**src/rtl/key_pulse_array.sv**
```systemverilog
// key_pulse_array
//   Conditions N raw board keys for the control FSMs. Every channel goes
//   through a polarity normaliser, a synchroniser and a debouncer. Each
//   accepted press produces a one-cycle press pulse, and each accepted
//   release produces a one-cycle release pulse.
//
//   Optional feature (macro KEY_PULSE_REPEAT_EN): while a key stays held,
//   the press pulse auto-repeats REPEAT_DELAY cycles after the original
//   press pulse, and then every REPEAT_PERIOD cycles.
//
// Ports
//   clk            in   1       system clock, posedge
//   reset          in   1       asynchronous, active-high
//   keys_in        in   N_KEYS  raw key pins, polarity set by ACTIVE_LOW
//   pressed        out  N_KEYS  debounced level, 1 = held
//   press_pulse    out  N_KEYS  one-cycle pulse per accepted press (plus repeats)
//   release_pulse  out  N_KEYS  one-cycle pulse per accepted release
//   any_press      out  1       OR of press_pulse, same cycle
//
// All outputs are registered.

module key_pulse_array #(
  parameter int N_KEYS          = 4,
  parameter int ACTIVE_LOW      = 1,
  parameter int SYNC_STAGES     = 2,
  parameter int DEBOUNCE_CYCLES = 4,
  parameter int REPEAT_DELAY    = 8,
  parameter int REPEAT_PERIOD   = 4
) (
  input  logic              clk,
  input  logic              reset,
  input  logic [N_KEYS-1:0] keys_in,
  output logic [N_KEYS-1:0] pressed,
  output logic [N_KEYS-1:0] press_pulse,
  output logic [N_KEYS-1:0] release_pulse,
  output logic              any_press
);

  localparam int DB_W = $clog2(DEBOUNCE_CYCLES > 2 ? DEBOUNCE_CYCLES : 2);
  localparam logic [DB_W-1:0] DB_LAST = DB_W'(DEBOUNCE_CYCLES - 1);

  // Normalise before the synchroniser so that a reset value of 0 means
  // "released" regardless of pin polarity.
  logic [N_KEYS-1:0] norm;
  assign norm = (ACTIVE_LOW != 0) ? ~keys_in : keys_in;

  logic [N_KEYS-1:0] sync_q [SYNC_STAGES];
  logic [N_KEYS-1:0] s;
  assign s = sync_q[SYNC_STAGES-1];

  logic [DB_W-1:0]   db_cnt [N_KEYS];
  logic [N_KEYS-1:0] db_done;   // debounced level flips on this edge
  logic [N_KEYS-1:0] rep_fire;  // auto-repeat pulse due on this edge
  logic [N_KEYS-1:0] press_next;

  always_comb begin
    db_done = '0;
    for (int i = 0; i < N_KEYS; i++) begin
      db_done[i] = (s[i] != pressed[i]) && (db_cnt[i] == DB_LAST);
    end
    // A flip with s=1 is a press; repeats share the same output bit.
    press_next = (db_done & s) | rep_fire;
  end

  always_ff @(posedge clk or posedge reset) begin
    if (reset) begin
      for (int k = 0; k < SYNC_STAGES; k++) sync_q[k] <= '0;
      for (int i = 0; i < N_KEYS; i++) db_cnt[i] <= '0;
      pressed       <= '0;
      press_pulse   <= '0;
      release_pulse <= '0;
      any_press     <= 1'b0;
    end else begin
      sync_q[0] <= norm;
      for (int k = 1; k < SYNC_STAGES; k++) sync_q[k] <= sync_q[k-1];
      for (int i = 0; i < N_KEYS; i++) begin
        if (s[i] == pressed[i]) begin
          db_cnt[i] <= '0;
        end else if (db_done[i]) begin
          pressed[i] <= s[i];
          db_cnt[i]  <= '0;
        end else begin
          // Stays below DB_LAST here, so the counter cannot wrap.
          db_cnt[i] <= db_cnt[i] + 1'b1;
        end
      end
      press_pulse   <= press_next;
      release_pulse <= db_done & ~s;
      any_press     <= |press_next;
    end
  end

`ifdef KEY_PULSE_REPEAT_EN
  localparam int RP_MAX = (REPEAT_DELAY > REPEAT_PERIOD) ? REPEAT_DELAY : REPEAT_PERIOD;
  localparam int RP_W   = $clog2(RP_MAX > 2 ? RP_MAX : 2);
  localparam logic [RP_W-1:0] RD_LAST = RP_W'(REPEAT_DELAY - 1);
  localparam logic [RP_W-1:0] RP_LAST = RP_W'(REPEAT_PERIOD - 1);

  logic [RP_W-1:0]   rep_cnt [N_KEYS];
  logic [N_KEYS-1:0] rep_first;  // still waiting for the first (longer) delay

  always_comb begin
    rep_fire = '0;
    for (int i = 0; i < N_KEYS; i++) begin
      // No repeat on the edge where a release is accepted.
      rep_fire[i] = pressed[i] && !db_done[i] &&
                    (rep_first[i] ? (rep_cnt[i] == RD_LAST) : (rep_cnt[i] == RP_LAST));
    end
  end

  always_ff @(posedge clk or posedge reset) begin
    if (reset) begin
      for (int i = 0; i < N_KEYS; i++) rep_cnt[i] <= '0;
      rep_first <= '1;
    end else begin
      for (int i = 0; i < N_KEYS; i++) begin
        if (db_done[i] || !pressed[i]) begin
          // Press pulse starts the count; release clears it.
          rep_cnt[i]   <= '0;
          rep_first[i] <= 1'b1;
        end else if (rep_fire[i]) begin
          rep_cnt[i]   <= '0;
          rep_first[i] <= 1'b0;
        end else begin
          rep_cnt[i] <= rep_cnt[i] + 1'b1;
        end
      end
    end
  end
`else
  assign rep_fire = '0;
  // Repeat parameters have no effect in this build.
  logic unused_repeat_cfg;
  assign unused_repeat_cfg = (REPEAT_DELAY > 0) ^ (REPEAT_PERIOD > 0);
`endif

endmodule
```
**config.mk**
```make
export PLATFORM = ihp-sg13g2
export DESIGN_NAME = key_pulse_array
export DESIGN_NICKNAME = d
export VERILOG_FILES = /design/src/rtl/key_pulse_array.sv
export SDC_FILE = /design/constraint.sdc
export NUM_CORES = 1
export LEC_CHECK = 0
export BUFFER_PORTS_ARGS = -buffer_cell sg13g2_buf_4
export CORE_AREA = 20 20 83 86
export CTS_BUF_LIST = sg13g2_buf_16
export CTS_CLUSTER_SIZE = 8
export DETAILED_ROUTE_END_ITERATION = 7
export DIE_AREA = 0 0 103 106
export HOLD_SLACK_MARGIN = 0.12
export PLACE_DENSITY = 0.74
export SETUP_SLACK_MARGIN = 0.15
export SKIP_CTS_REPAIR_TIMING = 1
export SYNTH_ARGS = -nofsm -noshare
export SYNTH_HDL_FRONTEND = slang
export SYNTH_SLANG_ARGS = --single-unit
```
**constraint.sdc**
```tcl
create_clock -name clk -period 3.25 [get_ports clk]
set_clock_uncertainty 0.15 [all_clocks]
set_input_delay 0.65 -clock clk [delete_from_list [all_inputs] [get_ports clk]]
set_output_delay 0.65 -clock clk [all_outputs]
set_load 0.02 [all_outputs]
```
After elaboration in Yosys (flattened, before gate mapping)
Cells that the tools add are included.
{"block": "totals", "input_bits": 6, "regBits": 29, "wordCells": 54, "output_inout_bits": 13}
{"block": "op_classes", "mux": 8, "n_bitwise": 8, "n_eq_ne": 12, "n_reduce_logical": 9, "add_sub_neg": 4}
{"op": "$mux 2", "n": 8}
{"op": "$add 2x1->2 const B", "n": 4}
{"op": "$and 4x4->4", "n": 2}
{"op": "$eq 2x2->1 const B", "n": 4}
{"op": "$not 4->4", "n": 2}
{"op": "$reduce_and 2->1", "n": 4}
{"op": "$eq 1x1->1", "n": 4}
{"op": "$logic_and 1x1->1", "n": 4}
{"op": "$ne 1x1->1", "n": 4}
{"op": "$not 1->1", "n": 4}
{"op": "$reduce_or 4->1", "n": 1}

Longest topological paths before layout
Gate-level depths: netlist of the first run.
{"block": "depth", "depth_word": 4, "ltp_mapped": 3, "ltp_nobuf": 3}

Worst setup path after synthesis of the first run
No wires, ideal clock.
{"block": "synth_path", "kind": "register -> output", "from": "reg pressed[3]", "to": "out pressed[3]", "slack_ns": 2.199, "n_path_buf": 0, "required_time_ns": 2.450, "stages_incl_launch_ff": 1, "arrival_ns": 0.251, "path_cell_list": "dfrbpq_1"}
{"item": "start: declaration", "line": "33", "source": "output logic [N_KEYS-1:0] pressed,"}
{"item": "start signal: indexed assignment", "line": "80", "source": "pressed[i] <= s[i];"}
No word-level cell between the ends.

==> results.rst, run 1 <==
.. list-table::
   :header-rows: 1

   * - Metric
     - Value
   * - Worst slack, placed
     - 1.679 ns
   * - DRC violation count after routing
     - 0
   * - Global-route wire length before repair
     - 4010 um
   * - Period utilization
     - 43.03%
   * - Kind of capture point of the worst setup path
     - asynchronous set/reset pin
   * - Final hold slack
     - 0.1322 ns
   * - Number of failing setup endpoints in the final timing report
     - 0
   * - Slowest cell on the critical path
     - buf_1
   * - Number of warnings printed during yosys synthesis
     - 1
   * - HPWL after detailed placement
     - 1793 um
   * - Total leakage power
     - 96.19 nW
   * - Area of the placeable core
     - 0.003774 mm^2
   * - Routed via count
     - 603
   * - Global-route total usage across every layer
     - 3.689%
   * - Placement row count
     - 16
   * - Transition time of the tightest slew-check pin
     - 0.2079 ns
   * - Max transition margin
     - 91.71%
   * - Average wire per cell in the routed design
     - 23.04 um
   * - Cell types occupying the most area after synthesis
     - dfrbpq_1 (75%), xnor2_1 (6.1%), inv_1 (3.7%), nor3_2 (3.4%), nor2_1 (3.1%)
   * - Number of synthesized register bits
     - 29
   * - Post-Synthesis Mean Instance Area
     - 24.97 um^2
   * - Number of cell instances on the worst register-to-register path
     - 1
   * - Post-route ant nets
     - 0
   * - Library cell used as clock root buffer
     - buf_16
   * - Reg-to-reg endpoint
     - s[1]
   * - Initial antenna violation count
     - 0
   * - Area of all placed cells without fillers
     - 0.002678 mm^2
   * - Net switching fraction of the power
     - 18.80%
   * - Run status
     - complete, no violations
   * - Worst endpoint data arrival time
     - 1.22 ns
   * - Count of pins over their slew limit
     - 0
   * - Setup slack of the worst register-to-register path
     - 2.44 ns
   * - Number of buffer and inverter stages on the critical path
     - 4
   * - Pins over their fanout limit
     - 0
   * - Clk sink count
     - 29
   * - Clock insertion delay at the later pin of the skew report
     - 0.15 ns
   * - Worst path required time
     - 3.08 ns
   * - Total CTS buffers
     - 9
   * - Start point of the worst hold path
     - s[3]
   * - Fraction of power consumed by sequential logic
     - 48.1%
   * - End of the worst hold path
     - release_pulse[3]
   * - Number of nets at the end of the flow
     - 119
   * - Number of detailed-routing iterations run before antenna repair
     - 3
   * - Post-DR vias/cell
     - 5.289
   * - Top fanout value on the critical path
     - 8
   * - Antenna Diode Count
     - 0
   * - Clock group share of total power
     - 39.9%
   * - Die width
     - 103 um
   * - Syn_nets
     - 82
   * - H-Tree Level Count
     - 3
   * - Number of hold violations in the final report
     - 0
   * - Port Buffer Count
     - 18
   * - Placed cell area
     - 0.002188 mm^2
   * - Fmax
     - 715.1 MHz
   * - Power share of the combinational group
     - 12.0%
   * - GR Overflow Total
     - 0
   * - TritonCTS clock tree
     - built
   * - Origin of the critical flop-to-flop path
     - sync_q[5]
   * - Power Density
     - 495.8 mW/mm^2
   * - Gate family responsible for the most delay along the worst path
     - buffers and inverters
   * - Total of max-cap violations
     - 0
   * - Ports placed on the boundary
     - 19
   * - Startpoint types
     - input pin
   * - Critical path's largest stage delay
     - 0.23 ns
   * - Hold Crit Class
     - reg -> reg
   * - Hold path depth
     - 1
   * - Internal Dissipation
     - 1.078 mW
   * - Sequential-to-total area share from yosys stat
     - 74.86%
   * - Iteration-0 DRC count of the detailed router
     - 24
   * - Post-detailed-routing wire length
     - 2626 um
   * - Vias in the first global route
     - 637
   * - Fin util
     - 70.96%
   * - Non-filler instance count after layout
     - 114
   * - Crit-path most repeated cell
     - buf_1
   * - Largest net degree at the start of global routing
     - 9
   * - Starting Density
     - 50.29%
   * - Post-synthesis cell count
     - 76
   * - Origin of the worst setup path
     - reset
   * - Net switching power figure
     - 249.6 uW
   * - Classification of the worst setup path
     - in -> async
   * - Final TNS setup
     - 0 ns
   * - RSZ-0062 raised after global routing
     - false
   * - Minimum clock period
     - 1.398 ns
   * - Distinct cells, synth
     - 12
   * - Number of cells after detailed placement
     - 98
   * - Total die area
     - 0.01092 mm^2
   * - Cell Chain, Critical Path
     - buf_4, inv_1, buf_1, buf_1
   * - Clock transition at path regs
     - 0.02 ns
   * - Area grow syn2layout
     - 41.11%
   * - Ratio of cells with drive above 1 in the final layout
     - 31.58%
   * - Inserted tap cell count
     - 0
   * - Netlist area before placement
     - 0.001898 mm^2
   * - Final worst-path setup slack
     - 1.852 ns
   * - Die height
     - 106 um
   * - Fraction of post-synthesis cell area in the top cell type by area
     - 74.86%
   * - Design Power
     - 1.328 mW
   * - IR drop worst, VDD
     - 4846 uV
   * - Largest area contributor in the synthesized netlist
     - dfrbpq_1
   * - Bufs on Longest Clock Path
     - 2
   * - Final weighted congestion in routability-driven placement
     - 0.5003
-- synthesized netlist by cell type --
cell type	count
nor3_2	4
o21ai_1	1
nor3_1	4
nor2_1	8
xnor2_1	8
mux2_2	1
or4_1	1
mux2_1	2
inv_1	13
nand2_1	1
dfrbpq_1	29
nand2_2	4
-- area by class of cell --
cell class	count	area, um^2
clock buffers	9	408.2
clock inverters	3	16.33
fillers	151	1096
inverters	13	70.76
multi-input cells	34	406.4
flip-flops and latches	29	1421
repair buffers	26	355.6
-- cell usage in the layout, fill, tap and decap left out, drive strengths merged --
master	n
nor3	8
nor2	8
xnor2	8
o21ai	1
or4	1
mux2	3
inv	16
dlygate4sd3	4
nand2	5
buf	31
dfrbpq	29
-- how the worst max path moves through the flow --
stage                                  end  depth (start not counted)
after floorplan                  any_press                          1
after global placement           db_cnt[1]                          4
after detailed placement         db_cnt[1]                          4
after CTS                        db_cnt[6]                          4
after global routing      release_pulse[0]                          4
final                            db_cnt[6]                          4
-- layer usage --
layer   up-vias  routed length [um]  GRT usage, %  part of all wire (%)
Metal1      339                   -             -                     -
Metal5        -                   0             0                     0
Metal2      254                1442         9.241                    55
Metal4        0                  32             0                   1.2
Metal3       10                1151         5.991                    44
-- flip-flops by register name (all words and copies together), names as in the netlist --
register and count:
any_press 1, press_pulse 4, s 4, pressed 4, sync_q 4, release_pulse 4, db_cnt 8
-- kinds of logic after synthesis --
| family | count (synthesis) | share of synthesized area, % |
|---|---|---|
| and+or+nand+nor | 22 | 11.85 |
| buffers and inverters | 13 | 3.728 |
| AOI/OAI and AO/OA | 1 | 0.4780 |
| xor gates and xnor gates | 8 | 6.119 |
| DFF | 29 | 74.86 |
| muxes | 3 | 2.964 |
-- power by group through the flow --
stage | registers, mW | logic [mW] | clock network, mW
2_1_floorplan | 0.651 | 0.0750 | 0
3_3_place_gp | 0.638 | 0.147 | 0
3_5_place_dp | 0.641 | 0.153 | 0
4_1_cts | 0.639 | 0.158 | 0.537
5_1_grt | 0.646 | 0.174 | 0.553
6_report | 0.639 | 0.159 | 0.530
(Power assumes the default switching activity.)
==> run 2: changes to the inputs <==
Settings changed: CORE_AREA 20 20 83 86 to not set, CORE_MARGIN set to 20, CORE_UTILIZATION set to 48, DIE_AREA 0 0 103 106 to not set, PLACE_DENSITY 0.74 to 0.76.
Clock period 3.25 ns to 1.2 ns, I/O delays scaled along.
==> run 2 against run 1 <==
Sequential share of layout area is 1.6 points lower. Sequential cell count did not move. Hold slack better by 0.0068 ns. First-iteration DRC count grew to 2.8 times the previous value. Utilization up 7.0 points. Count of clock-buffer cells in the layout is the same. Non-clock buffer count grew 6. Total power rose to 2.7 times the previous value. Sequential power grew to 2.7 times the previous value. Via count grew 4.1%. Largest power group unchanged. Highest routed layer unchanged.
==> results.rst, run 2 (synthesis results as in run 1) <==
.. list-table::
   :header-rows: 1

   * - Metric
     - Value
   * - Run status
     - complete, no violations (unchanged)
   * - RSZ-0062 raised after global routing
     - false (unchanged)
   * - Minimum clock period
     - 0.9214 ns
   * - Critical path depth in cells
     - 1 (was 4)
   * - Post-detailed-routing wire length
     - 2654 um (was 2626 um)
   * - HPWL after detailed placement
     - 1767 um (was 1793 um)
   * - Fmax
     - 1085 MHz
   * - Initial antenna violation count
     - 0 (unchanged)
   * - Worst endpoint data arrival time
     - 0.53 ns (was 1.22 ns)
   * - Inserted tap cell count
     - 0 (unchanged)
   * - Total of max-cap violations
     - 0 (unchanged)
   * - GR Overflow Total
     - 0 (unchanged)
   * - CP Capture Point
     - pressed[3] (was db_cnt[6])
   * - Global-route total usage across every layer
     - 3.860% (was 3.689%)
   * - Clock transition at path regs
     - 0.02 ns (about the same)
   * - IR drop worst, VDD
     - 8781 uV (was 4846 uV)
   * - Post-route ant nets
     - 0 (unchanged)
   * - Classification of the worst setup path
     - reg -> out (was in -> async)
   * - Number of failing setup endpoints in the final timing report
     - 0 (unchanged)
   * - Number of detailed-routing iterations run before antenna repair
     - 4 (was 3)
   * - Clk sink count
     - 29 (unchanged)
   * - Max transition margin
     - 91.93% (was 91.71%)
   * - Average wire per cell in the routed design
     - 22.12 um (was 23.04 um)
   * - Vias in the first global route
     - 642 (was 637)
   * - Final weighted congestion in routability-driven placement
     - 0.5118 (was 0.5003)
   * - Area grow syn2layout
     - 45.41% (was 41.11%)
   * - Die height
     - 102.9 um (was 106 um)
   * - Most flop-heavy register
     - db_cnt (unchanged)
   * - Final TNS setup
     - 0 ns (unchanged)
   * - Iteration-0 DRC count of the detailed router
     - 66 (was 24)
   * - Area of all placed cells without fillers
     - 0.002760 mm^2 (was 0.002678 mm^2)
   * - Fillcell total
     - 129 (was 151)
   * - Origin of the critical flop-to-flop path
     - sync_q[6] (was sync_q[5])
   * - Period utilization
     - 76.78%
   * - Number of cell instances on the worst register-to-register path
     - 1 (unchanged)
   * - Number of hold violations in the final report
     - 0 (unchanged)
   * - Starting Density
     - 53.64% (was 50.29%)
   * - H-Tree Level Count
     - 3 (unchanged)
   * - Origin of the worst setup path
     - pressed[3] (was reset)
   * - Placed cell area
     - 0.002205 mm^2 (was 0.002188 mm^2)
   * - Library cell used as clock root buffer
     - buf_16 (unchanged)
   * - Gate family responsible for the most delay along the worst path
     - flip-flops (was buffers and inverters)
   * - Area of the placeable core
     - 0.003538 mm^2 (was 0.003774 mm^2)
   * - Number of cells after detailed placement
     - 100 (was 98)
   * - Leading cell type in the layout, fill and taps excluded
     - dfrbpq_1 (unchanged)
   * - TritonCTS clock tree
     - built (unchanged)
   * - Critical path's largest stage delay
     - 0.24 ns (was 0.23 ns)
   * - Number of flip-flops under the largest register name
     - 8 (unchanged)
   * - Total leakage power
     - 77.90 nW (was 96.19 nW)
   * - Area taken by flip-flops and latches
     - 0.001421 mm^2 (unchanged)
   * - Largest net degree at the start of global routing
     - 9 (unchanged)
   * - Ratio of cells with drive above 1 in the final layout
     - 30.83% (was 31.58%)
   * - Kind of capture point of the worst setup path
     - primary output (was asynchronous set/reset pin)
   * - Number of nets at the end of the flow
     - 125 (was 119)
   * - Worst path required time
     - 0.81 ns (was 3.08 ns)
   * - Slowest cell on the critical path
     - dfrbpq_1 (was buf_1)
   * - Reg-to-reg endpoint
     - s[2] (was s[1])
   * - Global-route wire length before repair
     - 4212 um (was 4010 um)
   * - Routed via count
     - 628 (was 603)
   * - Port Buffer Count
     - 18 (unchanged)
   * - Startpoint types
     - flop (was input pin)
   * - Top fanout value on the critical path
     - 5 (was 8)
   * - Placement row count
     - 15 (was 16)
   * - Pins over their fanout limit
     - 0 (unchanged)
   * - DRC violation count after routing
     - 0 (unchanged)
   * - Number of buffer and inverter stages on the critical path
     - 1 (was 4)
   * - Most frequent cells in the layout
     - dfrbpq_1 (29), buf_4 (18), inv_1 (15) (was dfrbpq_1 (29), buf_4 (18), inv_1 (16))
   * - Antenna Diode Count
     - 0 (unchanged)
   * - Total die area
     - 0.01058 mm^2 (was 0.01092 mm^2)
   * - Ports placed on the boundary
     - 19 (unchanged)
   * - Hold Crit Class
     - reg -> reg (unchanged)
   * - Clock insertion delay at the later pin of the skew report
     - 0.15 ns (about the same)
   * - Fin util
     - 78.00% (was 70.96%)
   * - Setup slack of the worst register-to-register path
     - 0.39 ns (was 2.44 ns)
   * - Final hold slack
     - 0.1390 ns (was 0.1322 ns)
   * - Count of pins over their slew limit
     - 0 (unchanged)
   * - Multi-input combinational cell area
     - 406.4 um^2 (unchanged)
   * - Cell Chain, Critical Path
     - buf_4 (was buf_4, inv_1, buf_1, buf_1)
   * - Non-filler instance count after layout
     - 120 (was 114)
   * - Bufs on Longest Clock Path
     - 2 (unchanged)
   * - Transition time of the tightest slew-check pin
     - 0.2023 ns (was 0.2079 ns)
   * - Die width
     - 102.9 um (was 103 um)
   * - Power Density
     - 1305 mW/mm^2 (was 495.8 mW/mm^2)
   * - Post-DR vias/cell
     - 5.233 (was 5.289)
   * - Total CTS buffers
     - 9 (unchanged)
==> run 2: per-layer routing <==
metal	wire, um	share of wire, %	global-route usage [%]
Metal2	1513	57	10.50
Metal3	1113	42	5.584
Metal4	27	1.0	0
Metal5	0	0	0
==> run 2: worst min-delay path by stage <==
stage | from | cells past startpoint | endpoint
floorplan | sync_q[4] | 0 | s[0]
global placement | sync_q[4] | 0 | s[0]
detailed placement | sync_q[7] | 0 | s[3]
CTS | sync_q[7] | 0 | s[3]
global route | db_cnt[0] | 1 | db_cnt[0]
finish | db_cnt[0] | 1 | db_cnt[0]
==> run 2: where the power goes <==
part	internal (mW)	switching [mW]
clock	1.09	0.349
combinational	0.237	0.193
sequential	1.60	0.131
==> run 2: through the flow <==
step | setup slack [ns] | total power, mW
after floorplan | 0.3871 | 1.965
after global placement | 0.2989 | 2.132
after detailed placement | 0.2815 | 2.153
after CTS | 0.2587 | 3.620
after global routing | 0.2369 | 3.728
final | 0.2786 | 3.602
==> run 2: final cells by class <==
| cell class | instances | share of cell area, % |
|---|---|---|
| clock buffers | 9 | 14.79 |
| repair buffers | 32 | 15.78 |
| multi-input cells | 34 | 14.73 |
| flip-flops and latches | 29 | 51.48 |
| clock inverters | 3 | 0.5917 |
| inverters | 13 | 2.630 |
==> run 3: changes to the inputs <==
Settings changed: ABC_AREA set to 1, CORE_AREA set to 20 20 83 86, CORE_MARGIN 20 to not set, CORE_UTILIZATION 48 to not set, DIE_AREA set to 0 0 103 106, PLACE_DENSITY 0.76 to 0.74.
Clock period 1.2 ns to 0.91 ns, I/O delays scaled along.
==> run 3 against run 2 <==
Sequential power up 33%. Wire length decreased by 2.3%. Synthesized cell count is 12% higher. Combinational power up 61%. Clock power is 32% higher. Via count fell by 2.4%. Non-clock buffer count is 4 lower. Global-route usage about the same. Hold slack got worse by 0.14 ns. Final area up 3.2%. Critical path type unchanged.
==> results.rst, run 3 <==
.. list-table::
   :header-rows: 1

   * - Metric
     - Value
   * - Metal2 routed wirelength after detailed routing
     - 1509 um (was 1513 um)
   * - TritonCTS clock tree
     - built (unchanged)
   * - IR drop worst, VDD
     - 19,200 uV (was 8781 uV)
   * - Starting Density
     - 50.34% (was 53.64%)
   * - Post-DR vias/cell
     - 4.904 (was 5.233)
   * - Clk sink count
     - 29 (unchanged)
   * - DRC violation count after routing
     - 0 (unchanged)
   * - Global-route wire length before repair
     - 4132 um (was 4212 um)
   * - Die width
     - 103 um (was 102.9 um)
   * - Area grow syn2layout
     - 49.95% (was 45.41%)
   * - Total CTS buffers
     - 9 (unchanged)
   * - Placement row count
     - 16 (was 15)
   * - Design Power
     - 4.897 mW (was 3.602 mW)
   * - Startpoint types
     - flop (unchanged)
   * - Die height
     - 106 um (was 102.9 um)
   * - Routed via count
     - 613 (was 628)
   * - Top fanout value on the critical path
     - 4 (was 5)
   * - Largest net degree at the start of global routing
     - 9 (unchanged)
   * - RSZ-0062 raised after global routing
     - true (was false)
   * - Post-detailed-routing wire length
     - 2593 um (was 2654 um)
   * - Vias in the first global route
     - 646 (was 642)
   * - Number of buffer and inverter stages on the critical path
     - 1 (unchanged)
   * - Number of nets at the end of the flow
     - 130 (was 125)
   * - Total die area
     - 0.01092 mm^2 (was 0.01058 mm^2)
   * - Dominant register cell in the synthesized netlist
     - dfrbpq_1 (unchanged)
   * - Minimum clock period
     - 0.7993 ns
   * - Area of the placeable core
     - 0.003774 mm^2 (was 0.003538 mm^2)
   * - Power Density
     - 1719 mW/mm^2 (was 1305 mW/mm^2)
   * - Initial antenna violation count
     - 0 (unchanged)
   * - Max transition margin
     - 94.94% (was 91.93%)
   * - Global-route total usage across every layer
     - 3.844% (was 3.860%)
   * - Fmax
     - 1251 MHz
   * - Kind of capture point of the worst setup path
     - primary output (unchanged)
   * - Fraction of post-synthesis cell area in the top cell type by area
     - 74.79% (was 74.86%)
   * - Final weighted congestion in routability-driven placement
     - 0.5016 (was 0.5118)
   * - Number of hold violations in the final report
     - 0 (unchanged)
   * - Iteration-0 DRC count of the detailed router
     - 13 (was 66)
   * - Critical path's largest stage delay
     - 0.22 ns (was 0.24 ns)
   * - Most frequent cells in the layout
     - dfrbpq_1 (17), buf_8 (13), dfrbpq_2 (12) (was dfrbpq_1 (29), buf_4 (18), inv_1 (15))
   * - Period utilization
     - 87.83%
   * - Fin util
     - 75.48% (was 78.00%)
   * - Distinct cells, synth
     - 12 (unchanged)
   * - Number of detailed-routing iterations run before antenna repair
     - 4 (unchanged)
   * - Clock insertion delay at the later pin of the skew report
     - 0.16 ns (was 0.15 ns)
   * - Average wire per cell in the routed design
     - 20.74 um (was 22.12 um)
   * - Netlist area before placement
     - 0.001900 mm^2 (was 0.001898 mm^2)
   * - Ports placed on the boundary
     - 19 (unchanged)
   * - Bufs on Longest Clock Path
     - 2 (unchanged)
   * - Cell types occupying the most area after synthesis
     - dfrbpq_1 (75%), nor2_1 (4.2%), nor3_1 (3.8%), xnor2_1 (3.1%), nand2_2 (2.9%) (was dfrbpq_1 (75%), xnor2_1 (6.1%), inv_1 (3.7%), nor3_2 (3.4%), nor2_1 (3.1%))
   * - Transition time of the tightest slew-check pin
     - 0.1269 ns (was 0.2023 ns)
   * - Gate family responsible for the most delay along the worst path
     - flip-flops (unchanged)
   * - Number of warnings printed during yosys synthesis
     - 1 (unchanged)
   * - Number of synthesized register bits
     - 29 (unchanged)
   * - Classification of the worst setup path
     - reg -> out (unchanged)
   * - Most flop-heavy register
     - db_cnt (unchanged)
   * - Metal3 routed WL
     - 1045 um (was 1113 um)
   * - Largest area contributor in the synthesized netlist
     - dfrbpq_1 (unchanged)
   * - Inserted tap cell count
     - 0 (unchanged)
   * - Total leakage power
     - 91.72 nW (was 77.90 nW)
   * - Count of pins over their slew limit
     - 0 (unchanged)
   * - GR Overflow Total
     - 0 (unchanged)
   * - Library cell used as clock root buffer
     - buf_16 (unchanged)
   * - Hold Crit Class
     - in -> reg (was reg -> reg)
   * - H-Tree Level Count
     - 3 (unchanged)
   * - Port Buffer Count
     - 18 (unchanged)
   * - Run status
     - complete, no violations (unchanged)
   * - Number of flip-flops under the largest register name
     - 8 (unchanged)
   * - Clock transition at path regs
     - 0.02 ns (about the same)
   * - Cell Chain, Critical Path
     - buf_8 (was buf_4)
   * - Slowest cell on the critical path
     - dfrbpq_2 (was dfrbpq_1)
   * - Pins over their fanout limit
     - 0 (unchanged)
   * - HPWL after detailed placement
     - 1879 um (was 1767 um)
   * - Leading cell type in the layout, fill and taps excluded
     - dfrbpq_1 (unchanged)
   * - Post-route ant nets
     - 0 (unchanged)
   * - Most numerous cell in the Yosys netlist
     - dfrbpq_1 (unchanged)
   * - Ratio of cells with drive above 1 in the final layout
     - 46.40% (was 30.83%)
   * - Post-Synthesis Mean Instance Area
     - 22.35 um^2 (was 24.97 um^2)
   * - Post-synthesis cell count
     - 85 (was 76)
   * - Detailed-routed wire length on Metal4
     - 37 um (was 27 um)
   * - Commonest cells in the synthesized netlist
     - dfrbpq_1 (29), nor2_1 (11), inv_1 (9), nor3_1 (8), nand2_2 (5) (was dfrbpq_1 (29), inv_1 (13), nor2_1 (8), xnor2_1 (8))
   * - Total of max-cap violations
     - 0 (unchanged)
   * - Final TNS setup
     - 0 ns (unchanged)
   * - Worst path required time
     - 0.58 ns (was 0.81 ns)
   * - Worst endpoint data arrival time
     - 0.47 ns (was 0.53 ns)
   * - Syn_nets
     - 91 (was 82)
   * - Number of failing setup endpoints in the final timing report
     - 0 (unchanged)
   * - Antenna Diode Count
     - 0 (unchanged)
   * - Sequential-to-total area share from yosys stat
     - 74.79% (was 74.86%)
-- run 3: cell types whose count changed after synthesis, moves of 4 or more --
cell     before  now
nor3_2        4    0
inv_2         0    4
inv_1        13    9
nor3_1        4    8
nor2_2        0    4
xnor2_1       8    4
-- run 3: metal layers --
metal   global-route usage (%)  part of all wire, %  vias up
Metal5                       0                    0        -
Metal4                       0                  1.4        0
Metal3                   5.892                   40        4
Metal2                   10.11                   58      241
Metal1                       -                    -      368
-- run 3: final timing paths --
path                            start    endpoint  slack (ns)  depth (start not counted)
min in group asynchronous       reset   db_cnt[5]        0.13                          2
max in group asynchronous       reset   db_cnt[2]        0.29                          3
setup reg to reg           pressed[1]   db_cnt[5]        0.14                          3
hold reg to reg             sync_q[4]        s[0]        0.04                          0
hold / removal             keys_in[3]   sync_q[7]      0.0009                          2
setup / recovery           pressed[0]  pressed[0]        0.11                          1
-- run 3: kinds of logic (layout without fill, tap and decap cells) --
logic type | after synthesis | after routing | synth area share, %
AOI/OAI and AO/OA | 4 | 4 | 1.910
xor gates and xnor gates | 4 | 4 | 3.056
buffers and inverters | 13 | 53 | 4.107
DFF | 29 | 29 | 74.79
and+or+nand+nor | 35 | 35 | 16.14
-- run 3: cell type report --
| type | count | area (um^2) |
|---|---|---|
| Timing Repair Buffer | 28 | 489.9 |
| Inverter | 13 | 83.46 |
| Fill cell | 143 | 925.3 |
| Clock buffer | 9 | 408.2 |
| Sequential cell | 29 | 1442 |
| Multi-Input combinational cell | 43 | 408.2 |
| Clock inverter | 3 | 16.33 |
-- run 3: power breakdown --
part           internal, mW  total (mW)  switching [mW]
sequential             2.14        2.30           0.162
clock                  1.44        1.90           0.457
combinational         0.390       0.696           0.306
total                  3.97        4.90           0.925
-- run 3: stage by stage --
| step | cells | setup slack [ns] | area [um^2] | hold WS, ns |
|---|---|---|---|---|
| floorplan | 85 | 0.1551 | 1901 | 0.03358 |
| global placement | 107 | 0.1307 | 2203 | 0.03478 |
| finish | 125 | 0.1107 | 2849 | 0.0008729 |
| detailed placement | 107 | 0.1266 | 2203 | 0.03504 |
| CTS | 119 | 0.05306 | 2627 | -0.01326 |
| global route | 125 | 0.09106 | 2849 | 0.006310 |
